This design was run with modified .lib files in place of the original ASAP7 PDK's. Gate delays, capacitances and power were changed (see the excerpt below), so these are not the results of the original ASAP7. The PDK's .lef, .gds and wire RC files are unchanged.

$ cat config.mk
export PLATFORM = asap7
export DESIGN_NAME = diff_manch_decoder
export DESIGN_NICKNAME = d
export VERILOG_FILES = /design/src/rtl/diff_manch_decoder.sv
export SDC_FILE = /design/constraint.sdc
export NUM_CORES = 1
export LEC_CHECK = 0
export ABC_CLOCK_PERIOD_IN_PS = 340
export BC_NLDM_LIB_FILES = /design/modified/asap7sc7p5t_AO_RVT_FF_nldm_211120.lib /design/modified/asap7sc7p5t_INVBUF_RVT_FF_nldm_220122.lib /design/modified/asap7sc7p5t_OA_RVT_FF_nldm_211120.lib /design/modified/asap7sc7p5t_SIMPLE_RVT_FF_nldm_211120.lib /design/modified/asap7sc7p5t_SEQ_RVT_FF_nldm_220123.lib
export BUFFER_PORTS_ARGS = -buffer_cell BUFx2_ASAP7_75t_R
export CAP_MARGIN = 15
export CORE_AREA = 1 1 5.7 5.9
export CORNER = BC
export DETAILED_ROUTE_END_ITERATION = 8
export DIE_AREA = 0 0 6.7 6.9
export GPL_TIMING_DRIVEN = 0
export PLACE_DENSITY = 0.71
export SYNTH_ARGS = -nofsm -noshare
export SYNTH_HDL_FRONTEND = slang
export SYNTH_SLANG_ARGS = --single-unit
$ cat constraint.sdc
# times in ps, capacitances in fF
create_clock -name clk -period 340 [get_ports clk]
set_input_delay 17 -clock clk [delete_from_list [all_inputs] [get_ports clk]]
set_output_delay 17 -clock clk [all_outputs]
set_load 2 [all_outputs]
$ cat src/rtl/diff_manch_decoder.sv
// diff_manch_decoder: differential Manchester receiver; oversampled mid-bit lock, bit/valid/lock/err outputs.
// Define DIFF_MANCH_DEC_ERRCNT_EN to add a saturating 8-bit err_cnt output.
module diff_manch_decoder #(
  parameter int HB          = 4,
  parameter int TOL         = 1,
  parameter int SYNC_STAGES = 2
) (
  input  logic       clk,
  input  logic       rst,
  input  logic       d,
`ifdef DIFF_MANCH_DEC_ERRCNT_EN
  output logic [7:0] err_cnt,
`endif
  output logic       q,
  output logic       q_valid,
  output logic       locked,
  output logic       err
);
  localparam int MAX = 2*HB+TOL+1;
  localparam int CW  = $clog2(MAX+1);
  typedef enum logic {HUNT, DATA} state_t;
  state_t state_q, state_d;
  logic [SYNC_STAGES-1:0] sync_q;
  logic prev_q, edge_q;
  logic [CW-1:0] cnt_q, cnt_d, cnt_sat;
  logic [CW:0] nx;
  logic seen_q, seen_d, q_q, q_d, vld_q, vld_d, lock_q, lock_d, err_q, err_d;
  logic in_b, in_m, viol;
  // nx counts the current cycle too, so an edge gap of g clks compares as g
  assign nx      = (CW+1)'(cnt_q) + (CW+1)'(1);
  assign cnt_sat = (nx >= (CW+1)'(MAX)) ? CW'(MAX) : CW'(nx);
  assign in_b    = nx >= (CW+1)'(HB-TOL) && nx <= (CW+1)'(HB+TOL);
  assign in_m    = nx >= (CW+1)'(2*HB-TOL) && nx <= (CW+1)'(2*HB+TOL);
  always_comb begin
    state_d = state_q;
    cnt_d   = cnt_sat;
    seen_d  = seen_q;
    q_d     = q_q;
    vld_d   = 1'b0;
    lock_d  = lock_q;
    err_d   = 1'b0;
    viol    = 1'b0;
    if (state_q == HUNT) begin
      if (edge_q) begin
        cnt_d = '0;
        if (in_m) begin
          state_d = DATA;
          lock_d  = 1'b1;
          seen_d  = 1'b0;
        end
      end
    end else if (edge_q) begin
      if (in_b && !seen_q) seen_d = 1'b1;
      else if (in_m) begin
        q_d    = ~seen_q;
        vld_d  = 1'b1;
        cnt_d  = '0;
        seen_d = 1'b0;
      end else viol = 1'b1;
    end else viol = nx == (CW+1)'(MAX);
    if (viol) begin
      err_d   = 1'b1;
      lock_d  = 1'b0;
      state_d = HUNT;
      cnt_d   = '0;
      seen_d  = 1'b0;
    end
  end
  always_ff @(posedge clk) begin
    if (rst) begin
      sync_q  <= '0;
      prev_q  <= 1'b0;
      edge_q  <= 1'b0;
      state_q <= HUNT;
      cnt_q   <= '0;
      seen_q  <= 1'b0;
      q_q     <= 1'b0;
      vld_q   <= 1'b0;
      lock_q  <= 1'b0;
      err_q   <= 1'b0;
    end else begin
      sync_q  <= {sync_q[SYNC_STAGES-2:0], d};
      prev_q  <= sync_q[SYNC_STAGES-1];
      edge_q  <= sync_q[SYNC_STAGES-1] ^ prev_q;
      state_q <= state_d;
      cnt_q   <= cnt_d;
      seen_q  <= seen_d;
      q_q     <= q_d;
      vld_q   <= vld_d;
      lock_q  <= lock_d;
      err_q   <= err_d;
    end
  end
`ifdef DIFF_MANCH_DEC_ERRCNT_EN
  logic [7:0] err_cnt_q;
  always_ff @(posedge clk) begin
    if (rst) err_cnt_q <= '0;
    else if (err_q && err_cnt_q != 8'hff) err_cnt_q <= err_cnt_q + 8'd1;
  end
  assign err_cnt = err_cnt_q;
`endif
  assign q       = q_q;
  assign q_valid = vld_q;
  assign locked  = lock_q;
  assign err     = err_q;
endmodule

$ cat asap7_excerpts/config.mk
# Some lines of asap7/config.mk
# The design's config.mk overrides what is set with ?=.
export DONT_USE_CELLS          = *x1p*_ASAP7* *xp*_ASAP7*
export DONT_USE_CELLS          += SDF* ICG*
export MIN_ROUTING_LAYER       ?= M2
export MIN_CLK_ROUTING_LAYER   ?= M4
export MAX_ROUTING_LAYER       ?= M7
$ cat asap7_excerpts/tech.lef
# Some lines of asap7/lef/asap7_tech_1x_201209.lef
LAYER M2
  TYPE ROUTING ;
  DIRECTION HORIZONTAL ;
  WIDTH 0.018 ;
  PITCH 0.045 0.036 ;
END M2
LAYER M3
  TYPE ROUTING ;
  DIRECTION VERTICAL ;
  PITCH 0.036 ;
  WIDTH 0.018 ;
END M3
LAYER M4
  TYPE ROUTING ;
  DIRECTION HORIZONTAL ;
  PITCH 0.048 ;
  WIDTH 0.024 ;
END M4
LAYER M5
  TYPE ROUTING ;
  DIRECTION VERTICAL ;
  PITCH 0.048 ;
  WIDTH 0.024 ;
END M5
LAYER M6
  TYPE ROUTING ;
  DIRECTION HORIZONTAL ;
  PITCH 0.064 ;
  WIDTH 0.032 ;
END M6
LAYER M7
  TYPE ROUTING ;
  DIRECTION VERTICAL ;
  PITCH 0.064 ;
  WIDTH 0.032 ;
  TYPE ROUTING ;
  DIRECTION VERTICAL ;
END M7
# Some lines of asap7/lef/asap7sc7p5t_28_R_1x_220121a.lef
SITE asap7sc7p5t
  CLASS CORE ;
  SIZE 0.054 BY 0.270 ;
END asap7sc7p5t
$ cat asap7_excerpts/setRC.tcl
# Some lines of asap7/setRC.tcl
# Resistance in kohm and capacitance in fF, per um of wire. Final timing uses extracted values instead.
set_layer_rc -layer M2 -resistance 4.62311E-02 -capacitance 1.84542E-01
set_layer_rc -layer M3 -resistance 3.63251E-02 -capacitance 1.53955E-01
set_layer_rc -layer M4 -resistance 2.03083E-02 -capacitance 1.89434E-01
set_layer_rc -layer M5 -resistance 1.93005E-02 -capacitance 1.71593E-01
set_layer_rc -layer M6 -resistance 1.18619E-02 -capacitance 1.76146E-01
set_layer_rc -layer M7 -resistance 1.25311E-02 -capacitance 1.47030E-01
set_wire_rc -signal -resistance 3.23151E-02 -capacitance 1.73323E-01
set_wire_rc -clock -resistance 5.13971E-02 -capacitance 1.44549E-01
$ cat asap7_excerpts/modified/cells.lib
/* modified .lib (not the original values) */
/* An excerpt, not the whole library; the values are the modified ones that the flow read. Cells:
   for some kinds of gate, the type with the most instances after synthesis (run 1). Some cells of
   the worst setup path after synthesis (run 1) are included. Some of that path's arcs have their
   delay table, with only the index points near the path's slews and loads. The other tables are
   samples, cut to their first index points. All files have the units and conditions of the first.
   Other cells, attributes and tables are omitted. */
/* /design/modified/asap7sc7p5t_AO_RVT_FF_nldm_211120.lib (modified) */
library (asap7sc7p5t_AO_RVT_FF_nldm_211120) {
  delay_model : table_lookup;
  capacitive_load_unit (1,ff);
  leakage_power_unit : "1pW";
  time_unit : "1ps";
  voltage_unit : "1V";
  nom_voltage : 0.77;
  lu_table_template (delay_template_7x7_x1) {
    variable_1 : input_net_transition;
    variable_2 : total_output_net_capacitance;
  }
  cell (AO21x1_ASAP7_75t_R) {
    area : 0.08748;
    leakage_power () {
      value : 123.843;
    }
    pin (Y) {
      direction : output;
      function : "(A1 * A2) + (B)";
      max_capacitance : 46.08;
      timing () {
        related_pin : "A1";
        timing_sense : positive_unate;
        timing_type : combinational;
        cell_rise (delay_template_7x7_x1) {
          index_1 ("5, 10");
          index_2 ("0.72, 1.44");
          values ( \
            "11.4441, 13.5553", \
            "12.259, 14.3736" \
          );
        }
      }
    }
    pin (A1) {
      direction : input;
      capacitance : 0.706809;
    }
    pin (A2) {
      direction : input;
      capacitance : 0.722957;
    }
    pin (B) {
      direction : input;
      capacitance : 0.723288;
    }
  }
}
/* /design/modified/asap7sc7p5t_INVBUF_RVT_FF_nldm_220122.lib (modified) */
library (asap7sc7p5t_INVBUF_RVT_FF_nldm_211120) {
  lu_table_template (delay_template_7x7_x1) {
    variable_1 : input_net_transition;
    variable_2 : total_output_net_capacitance;
  }
  power_lut_template (power_template_7x7_x1) {
    variable_1 : input_transition_time;
    variable_2 : total_output_net_capacitance;
  }
  cell (BUFx6f_ASAP7_75t_R) {
    area : 0.1458;
    leakage_power () {
      value : 380.958;
    }
    pin (Y) {
      direction : output;
      function : "A";
      max_capacitance : 184.32;
      timing () {
        related_pin : "A";
        timing_sense : positive_unate;
        timing_type : combinational;
        cell_rise (delay_template_7x7_x1) {
          index_1 ("5, 10, 20");
          index_2 ("2.88, 5.76, 11.52");
          values ( \
            "13.3037, 15.3252, 18.8208", \
            "15.1787, 17.1899, 20.6552", \
            "18.1956, 20.2301, 23.7104" \
          );
        }
      }
    }
    pin (A) {
      direction : input;
      capacitance : 1.15985;
    }
  }
  cell (INVx1_ASAP7_75t_R) {
    area : 0.04374;
    leakage_power () {
      value : 51.8598;
    }
    pin (Y) {
      direction : output;
      function : "!A";
      max_capacitance : 46.08;
      internal_power () {
        related_pin : "A";
        rise_power (power_template_7x7_x1) {
          index_1 ("5, 10, 20");
          index_2 ("0.72, 1.44");
          values ( \
            "0.10928, 0.112548", \
            "0.105218, 0.107185", \
            "0.106637, 0.107405" \
          );
        }
      }
    }
    pin (A) {
      direction : input;
      capacitance : 0.587996;
    }
  }
  cell (INVx2_ASAP7_75t_R) {
    area : 0.05832;
    pin (Y) {
      direction : output;
      function : "!A";
      max_capacitance : 92.16;
      timing () {
        related_pin : "A";
        timing_sense : negative_unate;
        timing_type : combinational;
        cell_fall (delay_template_7x7_x1) {
          index_1 ("40, 80");
          index_2 ("1.44, 2.88");
          values ( \
            "8.64333, 12.3752", \
            "10.6793, 15.6302" \
          );
        }
      }
    }
    pin (A) {
      direction : input;
      capacitance : 1.13559;
    }
  }
}
/* /design/modified/asap7sc7p5t_OA_RVT_FF_nldm_211120.lib (modified) */
library (asap7sc7p5t_OA_RVT_FF_nldm_211120) {
  lu_table_template (delay_template_7x7_x1) {
    variable_1 : input_net_transition;
    variable_2 : total_output_net_capacitance;
  }
  cell (OAI21x1_ASAP7_75t_R) {
    area : 0.11664;
    leakage_power () {
      value : 146.519;
    }
    pin (Y) {
      direction : output;
      function : "(!A1 * !A2) + (!B)";
      max_capacitance : 46.08;
      timing () {
        related_pin : "A2";
        timing_sense : negative_unate;
        timing_type : combinational;
        cell_rise (delay_template_7x7_x1) {
          index_1 ("5, 10");
          index_2 ("5.76, 11.52");
          values ( \
            "18.6786, 31.9659", \
            "19.7961, 33.1029" \
          );
        }
      }
    }
    pin (A1) {
      direction : input;
      capacitance : 1.37552;
    }
    pin (A2) {
      direction : input;
      capacitance : 1.1976;
    }
    pin (B) {
      direction : input;
      capacitance : 1.53057;
    }
  }
}
/* /design/modified/asap7sc7p5t_SIMPLE_RVT_FF_nldm_211120.lib (modified) */
library (asap7sc7p5t_SIMPLE_RVT_FF_nldm_250407) {
  lu_table_template (delay_template_7x7) {
    variable_1 : input_net_transition;
    variable_2 : total_output_net_capacitance;
  }
  power_lut_template (power_template_7x7) {
    variable_1 : input_transition_time;
    variable_2 : total_output_net_capacitance;
  }
  cell (AND2x2_ASAP7_75t_R) {
    area : 0.08748;
    cell_leakage_power : 93.2173;
    leakage_power () {
      value : 93.2173;
    }
    pin (Y) {
      direction : output;
      function : "(A * B)";
      max_capacitance : 92.16;
    }
    pin (A) {
      direction : input;
      capacitance : 0.605114;
    }
    pin (B) {
      direction : input;
      capacitance : 0.617402;
    }
  }
  cell (AND2x4_ASAP7_75t_R) {
    area : 0.1458;
    pin (Y) {
      direction : output;
      function : "(A * B)";
      max_capacitance : 184.32;
      timing () {
        related_pin : "B";
        timing_sense : positive_unate;
        timing_type : combinational;
        cell_rise (delay_template_7x7) {
          index_1 ("20, 40");
          index_2 ("2.88, 5.76");
          values ( \
            "20.6163, 23.4741", \
            "24.4366, 27.3342" \
          );
        }
      }
    }
    pin (A) {
      direction : input;
      capacitance : 1.20727;
    }
    pin (B) {
      direction : input;
      capacitance : 1.16341;
    }
  }
  cell (AND3x2_ASAP7_75t_R) {
    area : 0.10206;
    pin (Y) {
      direction : output;
      function : "(A * B * C)";
      max_capacitance : 92.16;
      timing () {
        related_pin : "C";
        timing_sense : positive_unate;
        timing_type : combinational;
        cell_fall (delay_template_7x7) {
          index_1 ("10, 20");
          index_2 ("1.44, 2.88");
          values ( \
            "16.9274, 19.3677", \
            "20.5729, 23.0163" \
          );
        }
      }
    }
    pin (A) {
      direction : input;
      capacitance : 0.699915;
    }
    pin (B) {
      direction : input;
      capacitance : 0.655198;
    }
    pin (C) {
      direction : input;
      capacitance : 0.690704;
    }
  }
  cell (AND5x1_ASAP7_75t_R) {
    area : 0.11664;
    pin (Y) {
      direction : output;
      function : "(A * B * C * D * E)";
      max_capacitance : 368.64;
      timing () {
        related_pin : "D";
        timing_sense : positive_unate;
        timing_type : combinational;
        cell_rise (delay_template_7x7) {
          index_1 ("5, 10, 20");
          index_2 ("5.76, 11.52");
          values ( \
            "48.9271, 67.073", \
            "49.7983, 67.962", \
            "51.3076, 69.4482" \
          );
        }
      }
    }
    pin (A) {
      direction : input;
      capacitance : 0.605386;
    }
    pin (B) {
      direction : input;
      capacitance : 0.557512;
    }
    pin (C) {
      direction : input;
      capacitance : 0.556;
    }
    pin (D) {
      direction : input;
      capacitance : 0.555655;
    }
    pin (E) {
      direction : input;
      capacitance : 0.599633;
    }
  }
  cell (NAND2x1_ASAP7_75t_R) {
    area : 0.08748;
    cell_leakage_power : 111.725;
    leakage_power () {
      value : 111.725;
    }
    pin (Y) {
      direction : output;
      function : "(!A) + (!B)";
      max_capacitance : 46.08;
      timing () {
        related_pin : "A";
        timing_sense : negative_unate;
        timing_type : combinational;
        cell_rise (delay_template_7x7) {
          index_1 ("5, 10, 20");
          index_2 ("0.72, 1.44, 2.88");
          values ( \
            "7.36719, 9.26934, 12.9668", \
            "8.92428, 10.8378, 14.5605", \
            "11.6796, 13.9564, 17.8258" \
          );
        }
      }
    }
    pin (A) {
      direction : input;
      capacitance : 1.10056;
    }
    pin (B) {
      direction : input;
      capacitance : 1.10216;
    }
  }
  cell (NOR2x1_ASAP7_75t_R) {
    area : 0.08748;
    cell_leakage_power : 55.9649;
    leakage_power () {
      value : 55.9649;
    }
    pin (Y) {
      direction : output;
      function : "(!A * !B)";
      max_capacitance : 46.08;
      timing () {
        related_pin : "A";
        timing_sense : negative_unate;
        timing_type : combinational;
        cell_rise (delay_template_7x7) {
          index_1 ("5, 10, 20");
          index_2 ("0.72, 1.44, 2.88");
          values ( \
            "9.6102, 12.2858, 17.519", \
            "11.3364, 14.0974, 19.3568", \
            "13.5603, 16.8522, 22.6962" \
          );
        }
      }
      internal_power () {
        related_pin : "B";
        rise_power (power_template_7x7) {
          index_1 ("5, 10, 20");
          index_2 ("0.72, 1.44");
          values ( \
            "0.355494, 0.363709", \
            "0.34636, 0.353173", \
            "0.344746, 0.348203" \
          );
        }
      }
    }
    pin (A) {
      direction : input;
      capacitance : 1.06765;
    }
    pin (B) {
      direction : input;
      capacitance : 1.08211;
    }
  }
  cell (OR2x2_ASAP7_75t_R) {
    area : 0.08748;
    cell_leakage_power : 224.278;
    leakage_power () {
      value : 224.278;
    }
    pin (Y) {
      direction : output;
      function : "(A) + (B)";
      max_capacitance : 92.16;
      timing () {
        related_pin : "A";
        timing_sense : positive_unate;
        timing_type : combinational;
        cell_rise (delay_template_7x7) {
          index_1 ("5, 10, 20");
          index_2 ("1.44, 2.88, 5.76");
          values ( \
            "12.4268, 14.4759, 18.0883", \
            "13.7846, 15.8284, 19.4475", \
            "16.3437, 18.3875, 21.9969" \
          );
        }
      }
    }
    pin (A) {
      direction : input;
      capacitance : 0.505225;
    }
    pin (B) {
      direction : input;
      capacitance : 0.503397;
    }
  }
  cell (XNOR2x2_ASAP7_75t_R) {
    area : 0.16038;
    cell_leakage_power : 205.305;
    leakage_power () {
      value : 205.305;
    }
    pin (Y) {
      direction : output;
      function : "(A * B) + (!A * !B)";
      max_capacitance : 92.16;
      timing () {
        related_pin : "A";
        timing_sense : non_unate;
        timing_type : combinational;
        cell_rise (delay_template_7x7) {
          index_1 ("5, 10, 20");
          index_2 ("1.44, 2.88");
          values ( \
            "26.1265, 28.9834", \
            "27.5823, 30.446", \
            "30.1303, 32.9903" \
          );
        }
      }
    }
    pin (A) {
      direction : input;
      capacitance : 0.984838;
    }
    pin (B) {
      direction : input;
      capacitance : 0.923049;
    }
  }
}
/* /design/modified/asap7sc7p5t_SEQ_RVT_FF_nldm_220123.lib (modified) */
library (asap7sc7p5t_SEQ_RVT_FF_nldm_220123) {
  lu_table_template (delay_template_7x7) {
    variable_1 : input_net_transition;
    variable_2 : total_output_net_capacitance;
  }
  power_lut_template (passive_power_template_7x1) {
    variable_1 : input_transition_time;
  }
  cell (DFFHQNx1_ASAP7_75t_R) {
    area : 0.2916;
    leakage_power () {
      value : 254.68;
    }
    pin (QN) {
      direction : output;
      function : "IQN";
      max_capacitance : 46.08;
      timing () {
        related_pin : "CLK";
        timing_sense : non_unate;
        timing_type : rising_edge;
        cell_rise (delay_template_7x7) {
          index_1 ("5, 10");
          index_2 ("1.44, 2.88, 5.76, 11.52");
          values ( \
            "42.6491, 48.9128, 59.3969, 77.749", \
            "44.4122, 50.683, 61.1907, 79.5578" \
          );
        }
      }
    }
    pin (CLK) {
      direction : input;
      capacitance : 0.54289;
      internal_power () {
        when : "(!D * !QN)";
        fall_power (passive_power_template_7x1) {
          index_1 ("5, 10");
          values ( \
            "0.554753, 0.550275" \
          );
        }
      }
    }
    pin (D) {
      direction : input;
      capacitance : 0.646204;
    }
    ff (IQN,IQNN) {
      clocked_on : "CLK";
      next_state : "!D";
    }
  }
}
# results with the modified .lib
# Word-level counts from Yosys, hierarchy flattened
# Cells that the tools add are included.
# Widths: inputs -> output; s select.
# word_totals
inputBits	3
word_cells	49
reg_bits	14
out_inout_bits	4
# classes
eq_ne	1
bitwise_logic	5
reduce_logical	8
n_mux	19
magnitude_cmp	5
n_addsub	1
# ops
op	n
$mux 4	6
$mux 1	13
$add 4x1->5 const B	1
$eq 5x4->1 const B	1
$ge 5x2->1 const B	1
$ge 5x3->1 const B	1
$ge 5x4->1 const B	1
$le 5x3->1 const B	1
$le 5x4->1 const B	1
$not 1->1	4
$reduce_and 4->1	1
$reduce_or 4->1	1
$logic_and 1x1->1	3
$reduce_and 3->1	1
$reduce_or 2->1	1
$logic_not 1->1	1
$xor 1x1->1	1

# Logic depth before layout (Yosys ltp)
# Gate-level depths: netlist (run 1).
# depth
word_depth	8
depth_mapped	6
mapped_depth_nobuf	5

# Worst setup path before layout (run 1)
# OpenSTA, ideal clock, no wires.
# synth_path
path_kind	register -> register
startpoint	register cnt_q[2]
endpoint	register cnt_q[0]
n_path_buf	0
arrival_ps	164.2
required_ps	323.5
path_stages_with_launch	6
setup_ps	16.5
path_slack_ps	159.3
period_less_slack_ps	180.7
path_cell_list	DFFHQNx1 INVx2 AND3x2 OAI21x1 AND2x4 AND5x1
# synth_via
elab_chain_cells	8
elab_cells_between_ends	21
cone_classes	add/sub: 1; order compare: 5; eq/ne: 1; mux: 10; reduce/logical: 4
# synth_rtl
element	line	text
start: declaration	25	logic [CW-1:0] cnt_q, cnt_d, cnt_sat;
start signal: assignment	86	cnt_q <= cnt_d;
$add 4x1->5 *	30	assign nx = (CW+1)'(cnt_q) + (CW+1)'(1);
$ge 5x3->1, or another cell as far along	33	assign in_m = nx >= (CW+1)'(2*HB-TOL) && nx <= (CW+1)'(2*HB+TOL);
$logic_and 1x1->1 (on tied branches)	33, 32	
$mux 1 / $logic_and 1x1->1 (equally long branches)	54, 53	
$mux 1	53	if (in_b && !seen_q) seen_d = 1'b1;
$mux 1	52	end else if (edge_q) begin
$mux 1	43	if (state_q == HUNT) begin
$reduce_or 2->1 (no line)	--	
# Mark *: on every way between the ends. The rest lies on a longest branch, timed or not.
# A chain may end at the register's enable or synchronous reset.

# Worst setup path in the final report (run 1)
# layout_path
startpoint	register cnt_q[2]
endpoint	register cnt_q[2]
# Same word-level chain as after synthesis.

# Use of the excerpt's cells after synthesis (run 1)
# synth_cells_by_type
lib_cell	n	total_area_um2
DFFHQNx1	14	4.082
INVx1	9	0.394
NOR2x1	5	0.437
AND2x2	4	0.350
AO21x1	3	0.262
OR2x2	3	0.262
XNOR2x2	2	0.321
BUFx6f	2	0.292
AND5x1	2	0.233
OAI21x1	2	0.233
INVx2	2	0.117
AND2x4	1	0.146
AND3x2	1	0.102
NAND2x1	1	0.087
other types (14)	19	2.041
all cells	70	9.360

# Slew, load and delay along the worst setup path after synthesis (run 1)
# OpenSTA, ideal clock, no wires.
# synth_path_start
path_kind	register -> register
launch_clk_at_ps	0.0
# synth_path_arcs
lib_cell	arc	edge_in_out	in_slew_ps	load_cap_fF	cell_delay_ps
DFFHQNx1	CLK->QN	rise->rise	0.0	4.76	54.0
INVx2	A->Y	rise->fall	41.9	2.56	11.7
AND3x2	C->Y	fall->fall	14.6	2.28	20.0
OAI21x1	A2->Y	fall->rise	9.9	5.92	20.2
AND2x4	B->Y	rise->rise	36.1	3.63	24.4
AND5x1	D->Y	rise->rise	11.5	0.65	33.9
# synth_capture
arrival_ps	164.2
required_ps	323.5
path_slack_ps	159.3

# results with the modified .lib
==> out/results.ini, run 1 <==
[route]
routed_wl_um=112
post_drt_wl_per_cell_um=0.974
drtIter0Drc=23
num_vias=550
drc=0
antenna_left=0
viasPerCell=4.78
wirelength_m2_um=48
drt_first_pass_iters=2
wl_m3_um=49
wl_m4_um=8

[critical_path]
cpLargestDelayFamily=simple AND/OR/NAND/NOR gates
worstPathRequired_ps=369
cp_cell_sequence=INVx2 > AND3x2 > OAI21x1 > AND2x4 > AND5x1
critPathMaxFanout=6
start_kind=register
end_kind=register
arrival_ps=219
crit_buf_inv=1
crit_type=register to register
cp_slowest_cell=DFFHQNx1
cp_slowest_stage_delay_ps=63

[finish]
post-route-util_pct=52.3
diodes=0
area_growth_pct=19.0
final_nets=85
layout_common_cells=DFFHQNx1 (14), BUFx2 (11), INVx1 (9), NOR2x1 (5)
stdcell_area_sq_um=11.1
final_common_cell=DFFHQNx1
final_layout_size_suffix_gt1_share_pct=40.7

[power_and_ir_drop]
power_density_nw_per_um2=8150
p_total_uw=90.8
vdd_ir_drop_max_mv=2.04
p_leak_nw=10.6

[die]
row_count=17
fp.dieW_um=6.70
die_h_um=6.90
io_pins=7
core_region_area_sq_um=21.3
initial_utilization_pct=43.9
dieArea_sq_um=46.2

[cts]
numCtsBuffers=3
clock-sinks=14
cts-root-buf=BUFx2
post-cts-setup-buffers=0
clockBufferDepth=2
clock_latency_ps=38
cts_tree=built
path_clk_slew_ps=24
h-tree-depth=1

[yosys]
synth_warnings=1
syn_area_per_cell_sq_um=0.134
postSynthRegisterBits=14
yosysSeqAreaShare_pct=43.6
synth_area_leader_cell=DFFHQNx1
synth.area.top_cells=DFFHQNx1 (44%), NOR2x1 (4.7%), INVx1 (4.2%), AND2x2 (3.7%), AND3x1 (3.7%)
synth.distinct_cells=28
synthCells=70
synth_nets=73
syn_area_sq_um=9.36
synth_top_area_share_pct=43.6

[placement]
dpl.hpwl_um=86.1
gp_congestion=0.488
placed_area_sq_um=10.7
port_buffers=5
dpl_worst_slack_ps=151

[job]
drv_cap=0

[sta]
max_slew_margin_pct=85.3
tns_ps=0
skew_ps=2.72
setup_viol=0
fin_crit_ps=190
tightest_slew_ps=47.1
maxSlewViolCount=0
hold_viol_final=0
finalCritPeriodShare_pct=55.9
fmax_mhz=5260
rsz0062_at_grt=false
fin_ws_ps=150

[status]
status=finished clean

[global_routing]
grt_max_degree=9
first_global_vias=514
overflow=0
track_usage_pct=3.65
grt_pass1_wl_um=205

[min_path]
min_path_type=input pin to register

==> per-stage QoR <==
stage | hold slack [ps] | std cells
6_report | 4.42 | 115
5_1_grt | 3.15 | 115
4_1_cts | 3.17 | 115
3_5_place_dp | 33.8 | 109
3_3_place_gp | 33.6 | 109
2_1_floorplan | 19.5 | 70
==> cells in the mapped netlist <==
cell type  number
OAI21x1         2
AO32x1          1
OA21x2          2
AND4x1          2
AND4x2          1
NOR2x1          5
AND2x2          4
BUFx4f          1
AO21x1          3
INVx2           2
AND2x4          1
OR4x1           1
AND3x2          1
BUFx2           1
OR2x2           3
XNOR2x2         2
NAND2x1         1
AOI211x1        1
DFFHQNx1       14
AOI21x1         1
BUFx6f          2
OAI22x1         1
AND5x1          2
OR3x1           1
INVx3           1
AND3x1          4
XOR2x2          1
INVx1           9
==> registers in the layout (all words and copies together), names as in the netlist <==
name     count
q_valid      1
state_q      1
err          1
sync_q       2
prev_q       1
q            1
seen_q       1
locked       1
edge_q       1
cnt_q        4
==> power breakdown <==
group	total [mW]	internal, mW	switching, mW
logic	0.0100	0.00472	0.00532
registers	0.0489	0.0481	0.000845
clock network	0.0318	0.0104	0.0214
==> final timing paths <==
check / start / end / slack, ps / depth (start not counted)
worst max-delay path: cnt_q[2] / cnt_q[2] / 150 / 5
worst min-delay path: rst / locked / 4 / 3
worst max register to register: cnt_q[2] / cnt_q[2] / 150 / 5
worst min register to register: sync_q[0] / sync_q[1] / 44 / 1
==> worst min-delay path: stages <==
cell	delay (ps)
BUFx2	11
BUFx2	21
AOI211x1	8
==> what timing repair did <==
item                                    in CTS  in global routing
endpoints found under the setup margin       0                  0
resized for setup                            0                  0
hold buffers                                 2                  0
hold endpoints to repair                     5                  0
==> metal layers <==
layer,track usage (%),vias up,part of all wire [%]
M5,2.71,0,5.4
M4,2.46,8,7.1
M6,0,0,0
M2,7.16,273,43
M7,0,-,0
M3,6.02,19,44
M1,-,250,-
==> layout make-up <==
cell class,instances,area (sq um)
plain buffers,4,0.481
flip-flops and latches,14,4.08
inverters,12,0.583
clock buffers,3,0.219
repair buffers,7,0.510
multi-input cells,40,4.21
well taps,34,0.991
clock inverters,1,0.0583
fillers,106,10.2
==> kinds of logic (layout without fill, tap and decap cells) <==
logic type,count (synthesis),in the layout,synth area share [%]
AOI/OAI and AO/OA,11,11,13.4
xor gates and xnor gates,3,3,5.14
buffers and inverters,16,27,11.4
DFF,14,14,43.6
and+or+nand+nor,26,26,26.5
Note: power is estimated with default switching activity, not from simulation.
==> run 2: changes to the inputs <==
ABC_CLOCK_PERIOD_IN_PS = 180   (was 340)
clock period = 180 ps   (was 340 ps; I/O delays follow)
# results with the modified .lib
==> run 2 against run 1 <==
Against the previous run: flip-flop and latch count is the same; clock skew shrank 0.52 ps; non-clock buffer count grew 7; clock power grew 90%; cell area grew 5.8%; register-to-register slack lost 140 ps; combinational power grew 110%; critical path depth grew 2; maximum frequency grew 9.4%; routed wire length grew 20%; utilization grew 3.0 points; critical path type unchanged; largest power group unchanged.
==> out/results.ini, run 2 (synthesis results as in run 1) <==
[critical_path]
crit_buf_inv=3
critical_path_depth=7
worstPathRequired_ps=209
arrival_ps=203
reg2reg_depth=7
cp_slowest_cell=DFFHQNx1
cp_slowest_stage_delay_ps=46
crit_type=register to register
critPathMaxFanout=7
cp_cell_sequence=BUFx6f > INVx2 > AND4x2 > OAI21x1 > BUFx6f > OAI21x1 > AND3x1
end_kind=register
cpLargestDelayFamily=simple AND/OR/NAND/NOR gates
start_kind=register

[sta]
fmax_mhz=5750
setup_viol=0
hold_viol_final=0
max_slew_margin_pct=85.8
tightest_slew_ps=45.5
rsz0062_at_grt=false
finalCritPeriodShare_pct=96.5
skew_ps=2.20
fin_crit_ps=174
maxSlewViolCount=0

[finish]
final_common_cell=BUFx2
layout_common_cells=BUFx2 (14), DFFHQNx1 (13), INVx1 (9), NOR2x1 (5)
largest_reg_flops=4
final_nets=92
stdcell_count=122
diodes=0
area_growth_pct=25.9
top_register=cnt_q
reg.largest.list=cnt_q: 4 flops, sync_q: 2 flops
final_layout_size_suffix_gt1_share_pct=46.6

[power_and_ir_drop]
vdd_ir_drop_max_mv=4.61
power_density_nw_per_um2=14700
p_leak_nw=12.0
p_total_uw=174

[route]
drt_first_pass_iters=2
post_drt_wl_per_cell_um=1.10
num_vias=610
drtIter0Drc=15
routed_wl_um=134
viasPerCell=5.00
drc=0
antenna_left=0

[placement]
dpl.hpwl_um=94.1
dp_cells=109
gp_congestion=0.484
port_buffers=5

[die]
row_count=17
dieArea_sq_um=46.2
die_h_um=6.90
fp.dieW_um=6.70
initial_utilization_pct=43.9
io_pins=7
core_region_area_sq_um=21.3

[global_routing]
track_usage_pct=4.21
grt_max_degree=9
first_global_vias=608
overflow=0
grt_pass1_wl_um=243

[min_path]
hold_depth=4
min_path_type=input pin to register

[cts]
cts-root-buf=BUFx2
cts_tree=built
clockBufferDepth=2
cts_resized=0
h-tree-depth=1
numCtsBuffers=3
clock_latency_ps=38
path_clk_slew_ps=24
clock-sinks=14

[status]
status=finished clean

[job]
drv_cap=0

==> run 2: stage by stage <==
stage	TNS (ps)	utilization, %	hold WS (ps)	area (sq um)	worst slack [ps]
4_1_cts	0	55.3	10.0	11.8	5.99
6_report	0	55.3	10.3	11.8	6.22
3_5_place_dp	-10.0	50.3	25.7	10.7	-5.15
5_1_grt	0	55.3	9.53	11.8	2.12
3_3_place_gp	-8.66	50.3	25.6	10.7	-4.51
2_1_floorplan	0	-	11.5	9.37	2.92
==> run 2: final cells by class <==
cell class,count,area (sq um)
inverters,12,0.583
multi-input cells,40,4.21
repair buffers,14,1.14
clock inverters,1,0.0583
fillers,105,9.54
flip-flops and latches,14,4.10
clock buffers,3,0.219
plain buffers,4,0.481
well taps,34,0.991
==> run 2: path summary, 6_finish.rpt <==
path | start | end | slack [ps]
setup / recovery | cnt_q[3] | q | 6
hold / removal | rst | prev_q | 10
setup reg to reg | cnt_q[3] | q | 6
hold reg to reg | sync_q[0] | sync_q[1] | 45
==> run 2: worst reg2reg max path: cells and delay by family (launching register included) <==
family / cells / stage delay, ps
AOI/OAI and AO/OA: 2 / 20
and+or+nand+nor: 2 / 52
buffers and inverters: 3 / 47
DFF: 1 / 46
==> run 2: power by group <==
| group | internal (mW) | switching [mW] |
|---|---|---|
| registers | 0.0908 | 0.00151 |
| clock network | 0.0196 | 0.0408 |
| logic | 0.0101 | 0.0106 |
| total | 0.121 | 0.0530 |
==> run 2: routing by layer <==
layer  wire length, um  vias up  track usage (%)
M2                  50      319             8.92
M4                   9        7             2.27
M6                   0        0                0
M5                   3        0             1.98
M7                   0        -                0
M3                  70       20             7.63
M1                   -      264                -
==> run 2: timing repair <==
item | 4_1_cts | 5_1_grt
endpoints found under the setup margin | 2 | 0
hold buffers | 5 | 0
setup buffers | 4 | 0
endpoints found under the hold margin | 5 | 0
==> run 3: changes to the inputs <==
ABC_CLOCK_PERIOD_IN_PS = 195   (was 180)
clock period = 195 ps   (was 180 ps; I/O delays follow)
# results with the modified .lib
==> run 3 against run 2 <==
Against the previous run: clock-buffer cell count unchanged; clock skew up 0.32 ps; die area did not move; worst setup slack improved by 4.0 ps; cell area is 3.5% lower; via count decreased by 6.6%; hold slack improved by 1.1 ps; power decreased by 7.8%; global-route usage is 0.49 points lower; cell count fell by 3.3%.
==> out/results.ini, run 3 (synthesis results as in run 1) <==
[critical_path]
cp_cell_sequence=INVx2 > AND3x2 > OAI21x1 > AND2x4 > AND5x1
critPathMaxFanout=6
rr_startpoint=cnt_q[2]
startpoint=cnt_q[2]
r2r_slack_ps=10
end_kind=register
crit_type=register to register
cp_slowest_stage_delay_ps=62
cp_slowest_cell=DFFHQNx2
arrival_ps=214
start_kind=register
timing.rr.end=cnt_q[0]
worstPathRequired_ps=225
reg2reg_depth=5

[sta]
tightest_slew_ps=45.2
setup_viol=0
tns_ps=0
hold_viol_final=0
maxSlewViolCount=0
fmax_mhz=5410
max_slew_margin_pct=85.9
rsz0062_at_grt=false
fin_ws_ps=10.3
fin_crit_ps=185
skew_ps=2.53
finalCritPeriodShare_pct=94.7

[global_routing]
overflow=0
first_global_vias=535
grt_max_degree=9
track_usage_pct=3.72
grt_pass1_wl_um=208

[cts]
numCtsBuffers=3
clock-sinks=14
clock_latency_ps=38
clockBufferDepth=2
post-cts-setup-buffers=0
cts-root-buf=BUFx2
cts_tree=built
path_clk_slew_ps=24
h-tree-depth=1

[finish]
top_register=cnt_q
final_layout_size_suffix_gt1_share_pct=44.0
final_common_cell=BUFx2
final_nets=88
diodes=0
area_growth_pct=21.5
reg.largest.list=cnt_q: 4 flops, sync_q: 2 flops
largest_reg_flops=4
layout_common_cells=BUFx2 (14), DFFHQNx1 (13), INVx1 (9), NOR2x1 (5)

[route]
num_vias=570
routed_wl_um=117
viasPerCell=4.83
post_drt_wl_per_cell_um=0.992
drc=0
drtIter0Drc=9
drt_first_pass_iters=2
antenna_left=0

[status]
status=finished clean

[power_and_ir_drop]
p_sw_share_pct=30.6
vdd_ir_drop_max_mv=3.56
p_leak_nw=10.9
power_frac_seq_pct=53.4
power_density_nw_per_um2=14100
pwr-share-clk_pct=35.0
p_sw_uw=49.0
power.internal_uw=111
p_comb_share_pct=11.6

[die]
core_region_area_sq_um=21.3
io_pins=7
dieArea_sq_um=46.2
initial_utilization_pct=43.9
row_count=17
fp.dieW_um=6.70
die_h_um=6.90

[placement]
dpl_worst_slack_ps=5.73
gp_congestion=0.488
dpl.hpwl_um=86.1
port_buffers=5

[min_path]
worstHoldEndpoint=sync_q[0]
worstHoldStart=d
min_path_type=input pin to register
hold_depth=4

[job]
drv_cap=0

[run 3: cell count changes in the layout (fill, tap and decap cells not counted)]
cell    before  now
BUFx6f       3    2
BUFx3        3    0
[run 3: power by group through the flow]
stage	Combinational, mW	Clock (mW)	Sequential, mW
after CTS	0.0185	0.0573	0.0853
after global routing	0.0193	0.0606	0.0855
after detailed placement	0.0167	0	0.0886
after global placement	0.0166	0	0.0886
after floorplan	0.0153	0	0.0885
final	0.0186	0.0560	0.0853
[run 3: worst max-delay path by stage]
stage,end,cells after the start,slack (ps)
2_1_floorplan,cnt_q[0],5,14
3_3_place_gp,cnt_q[2],5,6
3_5_place_dp,cnt_q[2],5,6
4_1_cts,cnt_q[2],5,5
5_1_grt,cnt_q[0],5,7
6_report,cnt_q[0],5,10
[run 3: metal layers]
layer | up-vias | wire length (um) | track usage [%]
M7 | - | 0 | 0
M2 | 285 | 49 | 6.99
M4 | 8 | 8 | 2.46
M3 | 21 | 53 | 6.43
M5 | 0 | 6 | 2.71
M1 | 256 | - | -
M6 | 0 | 0 | 0
[run 3: final cells by class]
type / instances / area, sq um
Fill cell: 104 / 9.94
Timing Repair Buffer: 10 / 0.729
Sequential cell: 14 / 4.10
Buffer: 4 / 0.481
Clock inverter: 1 / 0.0583
Inverter: 12 / 0.583
Multi-Input combinational cell: 40 / 4.21
Clock buffer: 3 / 0.219
Tap cell: 34 / 0.991
[run 3: timing repair]
action | 4_1_cts | 5_1_grt
endpoints found under the setup margin | 0 | 1
hold buffers | 5 | 0
resized for setup | 0 | 1
endpoints found under the hold margin | 5 | 0
[run 3: stage by stage]
| stage | instance area, sq um | std cells | hold slack [ps] | utilization [%] | total power, mW |
|---|---|---|---|---|---|
| 2_1_floorplan | 9.36 | 70 | 12.2 | - | 0.104 |
| 3_3_place_gp | 10.7 | 109 | 26.4 | 50.3 | 0.105 |
| 3_5_place_dp | 10.7 | 109 | 26.5 | 50.3 | 0.105 |
| 4_1_cts | 11.4 | 118 | 10.2 | 53.3 | 0.161 |
| 5_1_grt | 11.4 | 118 | 10.8 | 53.4 | 0.165 |
| 6_report | 11.4 | 118 | 11.3 | 53.4 | 0.160 |
[run 3: worst max-delay path: cells and delay by family (launching register included)]
kind | cells | cell delay (ps)
AOI/OAI and AO/OA | 1 | 21
DFF | 1 | 62
and+or+nand+nor | 3 | 80
buffers and inverters | 1 | 11
